**src/rtl/sdram_pkg.sv**
```systemverilog
// Shared constants and arbiter state encoding for the SDRAM client front end.
package sdram_pkg;

    localparam int unsigned ROW_BITS   = 13;
    localparam int unsigned COL_BITS   = 9;
    localparam int unsigned BANK_BITS  = 2;
    localparam int unsigned ADDR_W_DEF = ROW_BITS + COL_BITS + BANK_BITS;
    localparam int unsigned DATA_W_DEF = 16;

    typedef enum logic [1:0] {
        S_ARB      = 2'd0,
        S_ISSUE    = 2'd1,
        S_WAIT_RSP = 2'd2
    } arb_state_e;

endpackage

```
**src/rtl/sdram_rr_pick.sv**
```systemverilog
// Two-way round-robin winner: on a tie the port that did not win last time is chosen.
module sdram_rr_pick
    import sdram_pkg::*;
(
    input  logic valid0_i,
    input  logic valid1_i,
    input  logic last_grant_i,
    output logic any_o,
    output logic winner_o
);

    always_comb begin
        any_o = valid0_i | valid1_i;
        if (valid0_i && valid1_i) begin
            winner_o = ~last_grant_i;
        end else begin
            winner_o = valid1_i;
        end
    end

endmodule

```
**src/rtl/sdram_port_arb.sv**
```systemverilog
// Two-port front end for the SDRAM controller: round-robin arbitration, a held command
// across the controller's input register, and read-response routing to the issuing port.
module sdram_port_arb
    import sdram_pkg::*;
#(
    parameter int unsigned ADDR_W      = ADDR_W_DEF,
    parameter int unsigned DATA_W      = DATA_W_DEF,
    parameter int unsigned RSP_TIMEOUT = 4095
) (
    input  logic              clk,
    input  logic              rst,
    input  logic              p0_cmd_valid,
    output logic              p0_cmd_ready,
    input  logic              p0_cmd_write,
    input  logic [ADDR_W-1:0] p0_cmd_addr,
    input  logic [DATA_W-1:0] p0_cmd_wdata,
    output logic              p0_rsp_valid,
    input  logic              p0_rsp_ready,
    output logic [DATA_W-1:0] p0_rsp_rdata,
    input  logic              p1_cmd_valid,
    output logic              p1_cmd_ready,
    input  logic              p1_cmd_write,
    input  logic [ADDR_W-1:0] p1_cmd_addr,
    input  logic [DATA_W-1:0] p1_cmd_wdata,
    output logic              p1_rsp_valid,
    input  logic              p1_rsp_ready,
    output logic [DATA_W-1:0] p1_rsp_rdata,
    output logic              ctrl_cmd_valid,
    input  logic              ctrl_cmd_ready,
    output logic              ctrl_cmd_write,
    output logic [ADDR_W-1:0] ctrl_cmd_addr,
    output logic [DATA_W-1:0] ctrl_cmd_wdata,
    input  logic              ctrl_rsp_valid,
    output logic              ctrl_rsp_ready,
    input  logic [DATA_W-1:0] ctrl_rsp_rdata,
    output logic              grant_id,
    output logic              error_flag
);

    localparam int unsigned     CNT_W   = $clog2(RSP_TIMEOUT + 1);
    localparam logic [CNT_W-1:0] CNT_MAX = CNT_W'(RSP_TIMEOUT);

    arb_state_e        state_q;
    logic              presented_q;
    logic              last_grant_q;
    logic              grant_q;
    logic              error_q;
    logic              hold_write_q;
    logic [ADDR_W-1:0] hold_addr_q;
    logic [DATA_W-1:0] hold_wdata_q;
    logic [CNT_W-1:0]  cnt_q;

    logic             any_valid;
    logic             winner;
    logic             in_issue;
    logic             in_wait;
    logic             handshake;
    logic             accept;
    logic             rsp_done;
    logic             sel_rsp_ready;
    logic             state_change;
    logic [CNT_W-1:0] cnt_sat;

    sdram_rr_pick u_pick (
        .valid0_i     (p0_cmd_valid),
        .valid1_i     (p1_cmd_valid),
        .last_grant_i (last_grant_q),
        .any_o        (any_valid),
        .winner_o     (winner)
    );

    always_comb begin
        in_issue      = (state_q == S_ISSUE);
        in_wait       = (state_q == S_WAIT_RSP);
        handshake     = (state_q == S_ARB) && any_valid;
        // The controller registers its inputs, so it only sees the command from the second cycle.
        accept        = in_issue && presented_q && ctrl_cmd_ready;
        sel_rsp_ready = grant_q ? p1_rsp_ready : p0_rsp_ready;
        rsp_done      = in_wait && ctrl_rsp_valid && sel_rsp_ready;
        state_change  = handshake || accept || rsp_done;
        cnt_sat       = (cnt_q == CNT_MAX) ? cnt_q : cnt_q + CNT_W'(1);

        p0_cmd_ready   = handshake && !winner && !rst;
        p1_cmd_ready   = handshake && winner && !rst;
        ctrl_cmd_valid = in_issue;
        ctrl_cmd_write = hold_write_q;
        ctrl_cmd_addr  = hold_addr_q;
        ctrl_cmd_wdata = hold_wdata_q;
        ctrl_rsp_ready = in_wait && sel_rsp_ready;
        p0_rsp_valid   = in_wait && !grant_q && ctrl_rsp_valid;
        p1_rsp_valid   = in_wait && grant_q && ctrl_rsp_valid;
        p0_rsp_rdata   = (in_wait && !grant_q) ? ctrl_rsp_rdata : '0;
        p1_rsp_rdata   = (in_wait && grant_q) ? ctrl_rsp_rdata : '0;
        grant_id       = grant_q;
        error_flag     = error_q;
    end

    always_ff @(posedge clk or posedge rst) begin
        if (rst) begin
            state_q      <= S_ARB;
            presented_q  <= 1'b0;
            last_grant_q <= 1'b1;
            grant_q      <= 1'b0;
            error_q      <= 1'b0;
            hold_write_q <= 1'b0;
            hold_addr_q  <= '0;
            hold_wdata_q <= '0;
            cnt_q        <= '0;
        end else begin
            unique case (state_q)
                S_ARB: begin
                    if (handshake) begin
                        hold_write_q <= winner ? p1_cmd_write : p0_cmd_write;
                        hold_addr_q  <= winner ? p1_cmd_addr : p0_cmd_addr;
                        hold_wdata_q <= winner ? p1_cmd_wdata : p0_cmd_wdata;
                        grant_q      <= winner;
                        last_grant_q <= winner;
                        presented_q  <= 1'b0;
                        state_q      <= S_ISSUE;
                    end
                end
                S_ISSUE: begin
                    presented_q <= 1'b1;
                    if (accept) begin
                        state_q <= hold_write_q ? S_ARB : S_WAIT_RSP;
                    end
                end
                S_WAIT_RSP: begin
                    if (rsp_done) begin
                        state_q <= S_ARB;
                    end
                end
                default: state_q <= S_ARB;
            endcase

            if (state_change) begin
                cnt_q <= '0;
            end else if (state_q != S_ARB) begin
                cnt_q <= cnt_sat;
                if (cnt_sat == CNT_MAX) begin
                    error_q <= 1'b1;
                end
            end

            // A response with nothing outstanding is a protocol error on the controller side.
            if (ctrl_rsp_valid && !in_wait) begin
                error_q <= 1'b1;
            end
        end
    end

endmodule

```
**config.mk**
```make
export PLATFORM = ihp-sg13g2
export DESIGN_NAME = sdram_port_arb
export DESIGN_NICKNAME = d
export VERILOG_FILES = /design/src/rtl/sdram_pkg.sv /design/src/rtl/sdram_rr_pick.sv /design/src/rtl/sdram_port_arb.sv
export SDC_FILE = /design/constraint.sdc
export NUM_CORES = 1
export LEC_CHECK = 0
export ABC_AREA = 1
export BUFFER_PORTS_ARGS = -buffer_cell sg13g2_buf_2
export CAP_MARGIN = 20
export CORE_AREA = 22 22 160 149
export CTS_BUF_LIST = sg13g2_buf_8
export CTS_CLUSTER_SIZE = 4
export DETAILED_ROUTE_END_ITERATION = 16
export DIE_AREA = 0 0 182 171
export PLACE_DENSITY = 0.6
export SYNTH_ARGS = -nofsm -noshare
export SYNTH_HDL_FRONTEND = slang
export SYNTH_SLANG_ARGS = --single-unit
```
**constraint.sdc**
```tcl
create_clock -name clk -period 2.3 [get_ports clk]
set_clock_uncertainty 0.1 [all_clocks]
set_input_delay 0 -clock clk [delete_from_list [all_inputs] [get_ports clk]]
set_output_delay 0 -clock clk [all_outputs]
set_load 0.03 [all_outputs]
```
==> results of run 1 <==
[through the flow]
stage / total power, W / cell area, sq um / worst slack, ns / std cells / hold WS, ns
2_1_floorplan: 0.00305 / 5550 / 0.714 / 396 / -0.0201
3_3_place_gp: 0.00366 / 7340 / 0.602 / 596 / 0.0787
3_5_place_dp: 0.00367 / 7340 / 0.564 / 596 / 0.0790
4_1_cts: 0.00507 / 9140 / 0.346 / 702 / 0.0503
5_1_grt: 0.00533 / 9140 / 0.114 / 702 / 0.0773
6_report: 0.00506 / 9140 / 0.335 / 702 / 0.0411
[cells by family after synthesis]
| group | count (synthesis) | share of synthesized area |
|---|---|---|
| compound gates | 57 | 0.100 |
| xor+xnor | 6 | 0.0157 |
| buf+inv | 71 | 0.0756 |
| simple gates | 203 | 0.287 |
| flops | 59 | 0.521 |
[repair_timing]
item                                    in CTS  in global routing
hold endpoints to repair                    44                  0
endpoints found under the setup margin       0                  0
hold buffers                                84                  0
[cell usage after synthesis, drive strengths merged]
master	count	area share
a21o	3	0.0069
a21oi	9	0.015
a221oi	1	0.0026
a22oi	13	0.025
buf	17	0.022
dfrbpq	59	0.52
inv	54	0.053
nand2	107	0.14
nand2b	4	0.0065
nand3	32	0.052
nand3b	1	0.0023
nand4	2	0.0039
nor2	50	0.065
nor2b	2	0.0033
nor3	5	0.012
o21ai	31	0.051
xnor2	5	0.013
xor2	1	0.0026
[cell type report]
type / count / share of cell area
inverter: 54 / 0.0324
timing repair buffer: 301 / 0.359
multi-input combinational: 266 / 0.245
clock buffer: 17 / 0.0439
sequential: 59 / 0.316
clock inverter: 5 / 0.00298
[per-layer routing]
| metal | GRT usage | vias to the layer above | routed length (um) |
|---|---|---|---|
| Metal4 | 0.00253 | 0 | 454 |
| Metal2 | 0.188 | 1636 | 9140 |
| Metal1 | - | 1904 | - |
| Metal5 | 0 | - | 0 |
| Metal3 | 0.120 | 38 | 7770 |
[flip-flops by register name (all words and copies together), names as in the netlist]
signal	count
ctrl_cmd_addr	24
ctrl_cmd_wdata	16
cnt_q	12
state_q	2
ctrl_cmd_write	1
error_flag	1
grant_id	1
last_grant_q	1
presented_q	1
[critical path: stages, from the launching register on]
cell and delay [ns]:
dfrbpq_1 0.19, nor2_1 0.12, o21ai_1 0.20, nor2_1 0.13, buf_1 0.20, buf_1 0.19, buf_1 0.19, nand2_1 0.08
nand3_1 0.06, dlygate4sd3_1 0.38
[worst max-delay path by stage]
stage / cells past startpoint / start / slack (ns) / endpoint
after floorplan: 9 / grant_id / 0.71 / cnt_q[4]
after global placement: 10 / cnt_q[0] / 0.60 / error_flag
after detailed placement: 10 / cnt_q[0] / 0.56 / error_flag
after CTS: 9 / state_q[1] / 0.35 / ctrl_cmd_write
after global routing: 9 / state_q[1] / 0.11 / ctrl_cmd_wdata[15]
final: 9 / state_q[1] / 0.33 / ctrl_cmd_wdata[15]
[where the power goes]
part	internal [W]	switching (W)
registers	0.00197	0.000150
clock network	0.000542	0.000303
logic	0.00103	0.00106
total	0.00355	0.00151
==> metrics.md, run 1 <==
| Metric | Value |
|---|---|
| Syn Area/Cell | 14.0 sq um |
| Hold Path Depth | 6 |
| Crit path arrival time | 1.96 ns |
| Dpl hpwl | 13.2 mm |
| FMAX | 509 MHz |
| Proportion of layout cells with a drive suffix above 1 | 0.298 |
| Mapped Nets | 502 |
| Final hold vios | 0 |
| Worst Tran Pin Value | 0.317 ns |
| WL/cell | 24.7 um |
| Fillers | 993 |
| Starting Density | 0.323 |
| Worst Setup End Kind | flop |
| Via/cell ratio | 5.10 |
| Number of buffers created by CTS | 17 |
| Critical Path Start Type | flop |
| Reg-to-reg slack, setup | 0.33 ns |
| CTS tree | built |
| Rows | 33 |
| Pwr/cell area | 554 mW/mm^2 |
| Worst-path clk slew | 0.03 ns |
| Post-layout util | 0.532 |
| Core ar. | 0.0172 sq mm |
| Initial antenna violation count | 0 |
| CTS HTree Levels | 4 |
| Min Tclk post-route | 1.97 ns |
| TritonRoute pass-1 iters | 4 |
| Vias after detailed routing | 3578 |
| Maximum VDD drop | 7350 uV |
| Setup_tns | 0 ns |
| Cts repair resizes | 0 |
| Crit Reg-Reg Startpoint | state_q[1] |
| RR Endpoint | ctrl_cmd_wdata[15] |
| Register area | 0.00289 sq mm |
| Die Area | 0.0311 sq mm |
| I/O pin cnt | 187 |
| Clock Root Buffer | buf_8 |
| Die width | 182 um |
| Critical path start-end classification | flop to flop |
| Max cap viols | 0 |
| Largest net degree at the start of global routing | 17 |
| Port Buf Inserts | 186 |
| Finish-stage setup viols | 0 |
| Worst Path Required | 2.30 ns |
| Post-DRT Antenna Nets | 0 |
| Commonest cells after routing, fill and taps aside | 186 x buf_2, 105 x nand2_1, 84 x dlygate4sd3_1, 59 x dfrbpq_1, 58 x inv_1 |
| RSZ-0062 raised after global routing | false |
| Area Growth Syn to Fin | 64.7% |
| Post-Synthesis Cells | 396 |
| Worst-path maximum fanout | 8 |
| Hold Path End | state_q[1] |
| Placer Congestion | 0.634 |
| N_taps | 0 |
| Status | finished, violations left |
| Global-route wire length before repair | 25.9 mm |
| Slew headroom | 0.874 |
| Worst hold-check path type | input port to flop |
| Worst-Skew Late Latency | 0.22 ns |
| Most common cell after layout, fill and taps aside | buf_2 |
| Grt ovf | 0 |
| Total GRT Usage | 0.0755 |
| Lkg Pwr | 573 nW |
| Chip Height | 171 um |
| Clk sinks | 59 |
| DR iter-0 viols | 104 |
| Nets | 805 |
| Cell Area, Synth | 0.00555 sq mm |
| Failing checks | max-fanout violations |
| Final WL | 17.4 mm |
| Pins over their fanout limit | 1 |
| Crit share post-route | 0.855 |
| Cell variety after synth | 21 |
| Remaining DRCs | 0 |
| Vias in the first global route | 3803 |
| Worst-case clock buffer depth | 2 |
| R2r worst-path depth | 9 |
| Multi-input logic area | 0.00224 sq mm |
| Hold Startpoint | p0_rsp_ready |
| # diodes | 0 |
| Register area share after synthesis | 0.521 |
| Max Slew Vio Count | 0 |
| FF+latch count, synth | 59 |
| Post-CTS setup buffers | 0 |
| Ys Warns | 1 |
No activity file was read; power rests on OpenSTA's default activity.
==> run 2: changes to the inputs <==
CORE_AREA = 18 18 156 145   (was 22 22 160 149)
DIE_AREA = 0 0 174 163   (was 0 0 182 171)
==> metrics.md, run 2 (synthesis results as in run 1) <==
| Metric | Value |
|---|---|
| CTS tree | built |
| Status | finished, violations left |
| Chip Height | 163 um (-4.7%) |
| Remaining DRCs | 0 (unchanged) |
| Worst-path maximum fanout | 8 (unchanged) |
| RSZ-0062 raised after global routing | false |
| WL/cell | 23.8 um (-3.9%) |
| Worst Path Required | 2.30 ns (about the same) |
| R2r worst-path depth | 8 (-1) |
| Failing checks | max-fanout violations |
| Pwr/cell area | 553 mW/mm^2 (-0.14%) |
| Largest net degree at the start of global routing | 17 (unchanged) |
| Pre-CTS setup slack | 0.566 ns (+0.00226 ns) |
| Grt ovf | 0 (unchanged) |
| Worst Setup End Kind | flop |
| Rows | 33 (unchanged) |
| Crit Reg-Reg Startpoint | state_q[1] |
| Port Buf Inserts | 186 (unchanged) |
| Worst hold-check path type | input port to asynchronous set/reset pin |
| Routed length on Metal4 | 320 um (-30%) |
| N_taps | 0 (unchanged) |
| Max Slew Vio Count | 0 (unchanged) |
| Finish-stage setup viols | 0 (unchanged) |
| Largest register FFs | 24 (unchanged) |
| Post-DRT Antenna Nets | 0 (unchanged) |
| Worst-case clock buffer depth | 2 (unchanged) |
| Critical Path Start Type | flop |
| Final WL | 16.7 mm (-3.9%) |
| Clock Root Buffer | buf_8 |
| Setup_tns | 0 ns (unchanged) |
| CTS HTree Levels | 4 (unchanged) |
| FMAX | 489 MHz (-4.0%) |
| Total GRT Usage | 0.0795 (+0.00401) |
| Core ar. | 0.0172 sq mm (unchanged) |
| Reg-to-reg slack, setup | 0.25 ns (-0.08 ns) |
| Worst-path clk slew | 0.03 ns (about the same) |
| Number of buffers created by CTS | 17 (unchanged) |
| Die width | 174 um (-4.4%) |
| Placer Congestion | 0.617 (-2.6%) |
| Global-route wire length before repair | 25.3 mm (-2.2%) |
| Wire length on Metal3 | 6.95 mm (-11%) |
| DR iter-0 viols | 186 (+79%) |
| Pins over their fanout limit | 1 (unchanged) |
| Final Worst Setup Slack | 0.253 ns (-0.0814 ns) |
| RR Endpoint | ctrl_cmd_addr[15] |
| Starting Density | 0.323 (unchanged) |
| Total power | 0.00505 W (-0.14%) |
| Vias after detailed routing | 3563 (-0.42%) |
| Initial antenna violation count | 0 (unchanged) |
| Die Area | 0.0284 sq mm (-8.9%) |
| Cts repair resizes | 0 (unchanged) |
| Dpl hpwl | 12.6 mm (-4.5%) |
| Commonest cells after routing, fill and taps aside | 186 x buf_2, 105 x nand2_1, 84 x dlygate4sd3_1, 59 x dfrbpq_1, 58 x inv_1 |
| Lkg Pwr | 574 nW (about the same) |
| # diodes | 0 (unchanged) |
| Maximum VDD drop | 13100 uV (+79%) |
| Max cap viols | 0 (unchanged) |
| Clk sinks | 59 (unchanged) |
| Worst Tran Pin Value | 0.338 ns (+0.0213 ns) |
| Slew headroom | 0.865 (-0.00848) |
| Crit path arrival time | 2.05 ns (+0.09 ns) |
| Critical path start-end classification | flop to flop |
| Via/cell ratio | 5.08 (-0.42%) |
| Final hold vios | 0 (unchanged) |
| Most common cell after layout, fill and taps aside | buf_2 |
| TritonRoute pass-1 iters | 4 (unchanged) |
| Min Tclk post-route | 2.05 ns (+0.0814 ns) |
| Crit share post-route | 0.890 (+0.0354) |
| Worst-Skew Late Latency | 0.22 ns (about the same) |
| I/O pin cnt | 187 (unchanged) |
| Vias in the first global route | 3712 (-2.4%) |
| Fillers | 1001 (+0.81%) |
| Area Growth Syn to Fin | 64.7% (unchanged) |
| Metal2 wire length | 9.42 mm (+3.0%) |
| Nets | 805 (unchanged) |
| Proportion of layout cells with a drive suffix above 1 | 0.298 (unchanged) |
## run 2: cell counts in the layout (fill, tap and decap cells not counted)
Identical to the previous run, type by type.
## run 2: area by class of cell
class | count | area [sq um] | share of cell area
Multi-Input combinational cell | 266 | 2240 | 0.245
Clock buffer | 17 | 401 | 0.0439
Timing Repair Buffer | 301 | 3280 | 0.359
Sequential cell | 59 | 2890 | 0.316
Inverter | 54 | 296 | 0.0324
Clock inverter | 5 | 27.2 | 0.00298
## run 2: worst max-delay path by stage
| stage | to | startpoint | depth (start not counted) | slack [ns] |
|---|---|---|---|---|
| finish | ctrl_cmd_addr[15] | state_q[1] | 8 | 0.25 |
| floorplan | cnt_q[4] | grant_id | 9 | 0.71 |
| global placement | error_flag | cnt_q[0] | 10 | 0.63 |
| detailed placement | error_flag | cnt_q[0] | 10 | 0.57 |
| global route | ctrl_cmd_addr[15] | state_q[1] | 8 | 0.05 |
| CTS | ctrl_cmd_wdata[13] | state_q[1] | 8 | 0.23 |
## run 2: metrics by stage
| step | hold slack [ns] | instance area, sq um | utilization | instances |
|---|---|---|---|---|
| after floorplan | -0.0201 | 5550 | - | 396 |
| after global placement | 0.0840 | 7340 | 0.427 | 596 |
| after detailed placement | 0.0837 | 7340 | 0.427 | 596 |
| after CTS | 0.0434 | 9140 | 0.532 | 702 |
| after global routing | 0.0596 | 9140 | 0.532 | 702 |
| final | 0.0430 | 9140 | 0.532 | 702 |
## run 2: layer usage
layer   share of wire  track usage  up-vias
Metal5        0.00042            0        -
Metal4          0.019      0.00212        2
Metal3           0.42        0.121       55
Metal1              -            -     1908
Metal2           0.56        0.206     1598
## run 2: report_power, final
part / switching, W / internal [W]
logic: 0.00105 / 0.00103
registers: 0.000159 / 0.00197
clock network: 0.000295 / 0.000542
## run 2: repair_timing
item,4_1_cts,5_1_grt
setup buffers,0,0
hold endpoints to repair,45,0
hold buffers,84,0
## run 2: critical path, stage by stage (launching register included)
cell           delay [ns]
dfrbpq_1             0.20
nor2_1               0.12
o21ai_1              0.15
nor2_1               0.32
inv_1                0.21
buf_1                0.19
buf_1                0.15
o21ai_1              0.11
dlygate4sd3_1        0.39
==> run 3: changes to the inputs <==
CORE_AREA = 18 18 149 152   (was 18 18 156 145)
DIE_AREA = 0 0 167 170   (was 0 0 174 163)
PLACE_DENSITY = 0.59   (was 0.6)
SLEW_MARGIN = 20   (was not set)
==> metrics.md, run 3 (synthesis results as in run 1) <==
| Metric | Value |
|---|---|
| N_taps | 0 (unchanged) |
| Port Buf Inserts | 186 (unchanged) |
| Status | finished, violations left |
| Initial antenna violation count | 0 (unchanged) |
| Slowest cell delay on critical path | 0.39 ns (about the same) |
| Worst-case clock buffer depth | 2 (unchanged) |
| Clk sinks | 59 (unchanged) |
| Hold Path End | last_grant_q |
| Die Area | 0.0284 sq mm (about the same) |
| Total power | 0.00505 W (about the same) |
| TritonRoute pass-1 iters | 4 (unchanged) |
| Crit-path cells | nor2_1, o21ai_1, nor2_1, inv_1, buf_1, buf_1, o21ai_1, dlygate4sd3_1 |
| Post-CTS Hold Fix Bufs | 85 (+1.2%) |
| Crit Reg-Reg Startpoint | state_q[1] |
| Largest net degree at the start of global routing | 17 (unchanged) |
| Maximum VDD drop | 9790 uV (-26%) |
| Worst Path Required | 2.30 ns (about the same) |
| Nets | 805 (unchanged) |
| Finished Layout Cells | 702 (unchanged) |
| Number of buffers created by CTS | 17 (unchanged) |
| Pins over their fanout limit | 1 (unchanged) |
| RSZ-0062 raised after global routing | false |
| Routed length on Metal4 | 313 um (-2.2%) |
| Starting Density | 0.321 (-0.00166) |
| CP delay by family, top | buffers and inverters |
| Remaining DRCs | 0 (unchanged) |
| Hold Startpoint | p1_cmd_valid |
| Final hold vios | 0 (unchanged) |
| Worst Tran Pin Value | 0.404 ns (+0.0658 ns) |
| Proportion of layout cells with a drive suffix above 1 | 0.301 (+0.00285) |
| Worst hold-check path type | input port to flop |
| Most common cell after layout, fill and taps aside | buf_2 |
| Via/cell ratio | 5.08 (about the same) |
| Placer Congestion | 0.618 (+0.19%) |
| Core ar. | 0.0173 sq mm (+0.52%) |
| Dpl hpwl | 12.6 mm (-0.65%) |
| Total GRT Usage | 0.0777 (-0.00175) |
| Worst-Skew Late Latency | 0.22 ns (about the same) |
| Hold Path Depth | 4 |
| Grt ovf | 0 (unchanged) |
| RR Endpoint | ctrl_cmd_addr[20] |
| Max cap viols | 0 (unchanged) |
| FMAX | 501 MHz (+2.5%) |
| Failing checks | max-fanout violations |
| R2r worst-path depth | 8 (unchanged) |
| Fillers | 992 (-0.90%) |
| WL/cell | 23.1 um (-2.9%) |
| DR iter-0 viols | 168 (-9.7%) |
| Final WL | 16.2 mm (-2.9%) |
| Min Tclk post-route | 2.00 ns (-0.0490 ns) |
| CTS HTree Levels | 4 (unchanged) |
| Max Slew Vio Count | 0 (unchanged) |
| Vias in the first global route | 3700 (-0.32%) |
| Post-CTS setup buffers | 0 (unchanged) |
| Post-DRT Antenna Nets | 0 (unchanged) |
| Pre-CTS setup slack | 0.568 ns (+0.00256 ns) |
| Cts repair resizes | 0 (unchanged) |
| Slew headroom | 0.839 (-0.0262) |
| Finish-stage setup viols | 0 (unchanged) |
| Largest register FFs | 24 (unchanged) |
| Global-route wire length before repair | 24.8 mm (-2.3%) |
| Wire length on Metal3 | 7.38 mm (+6.2%) |
| Chip Height | 170 um (+4.3%) |
| CTS tree | built |
| Critical Path Start Type | flop |
| Metal2 wire length | 8.51 mm (-9.7%) |
| Lkg Pwr | 580 nW (+1.0%) |
| Slowest cell on the critical path | dlygate4sd3_1 |
| Rows | 35 (+6.1%) |
| Critical path start-end classification | flop to flop |
| Setup_tns | 0 ns (unchanged) |
| I/O pin cnt | 187 (unchanged) |
| Crit path arrival time | 2.00 ns (-0.05 ns) |
| Post-Place Cells | 595 (-0.17%) |
| Worst-path clk slew | 0.03 ns (about the same) |
| Vias after detailed routing | 3565 (+0.056%) |
| Worst path bufs/invs | 4 (unchanged) |
| Clock Root Buffer | buf_8 |
| Die width | 167 um (-4.0%) |
| Area Growth Syn to Fin | 64.9% |
| Pwr/cell area | 553 mW/mm^2 (-0.12%) |
| Crit share post-route | 0.869 (-0.0213) |
| Reg-to-reg slack, setup | 0.30 ns (+0.05 ns) |
| Final Worst Setup Slack | 0.302 ns (+0.0490 ns) |
| Worst Setup End Kind | flop |
| # diodes | 0 (unchanged) |
| Worst-path maximum fanout | 8 (unchanged) |
| Commonest cells after routing, fill and taps aside | 188 x buf_2, 105 x nand2_1, 85 x dlygate4sd3_1, 59 x dfrbpq_1, 58 x inv_1 |
run 3: how the worst max path moves through the flow:
stage | to | slack (ns) | cells past startpoint | from
after global placement | error_flag | 0.64 | 10 | cnt_q[0]
after CTS | ctrl_cmd_wdata[15] | 0.27 | 8 | state_q[1]
after floorplan | cnt_q[4] | 0.71 | 9 | grant_id
after global routing | ctrl_cmd_addr[0] | 0.06 | 8 | state_q[1]
final | ctrl_cmd_addr[20] | 0.30 | 8 | state_q[1]
after detailed placement | error_flag | 0.57 | 10 | cnt_q[0]
run 3: power by group:
group / internal, W / switching (W) / total, W
sequential: 0.00197 / 0.000162 / 0.00213
combinational: 0.00104 / 0.00105 / 0.00209
clock: 0.000542 / 0.000286 / 0.000828
run 3: worst min-delay path: stages:
cell and delay, ns:
buf_2 0.06, o21ai_1 0.09, inv_1 0.09, o21ai_1 0.07
run 3: stage by stage:
step | utilization | hold WS [ns] | area [sq um]
after floorplan | - | -0.0201 | 5550
after global placement | 0.424 | 0.0765 | 7330
after detailed placement | 0.424 | 0.0811 | 7330
after CTS | 0.530 | 0.0274 | 9150
after global routing | 0.530 | 0.0317 | 9150
final | 0.530 | 0.0359 | 9150
run 3: metal layers:
metal | global-route usage | share of wire
Metal3 | 0.125 | 0.46
Metal4 | 0 | 0.019
Metal5 | 0 | 0
Metal2 | 0.195 | 0.53
run 3: layout make-up:
type / count / area (sq um) / share of cell area
timing repair buffer: 301 / 3300 / 0.360
sequential: 59 / 2890 / 0.316
multi-input combinational: 266 / 2240 / 0.245
clock buffer: 17 / 401 / 0.0438
inverter: 54 / 296 / 0.0323
clock inverter: 5 / 27.2 / 0.00298
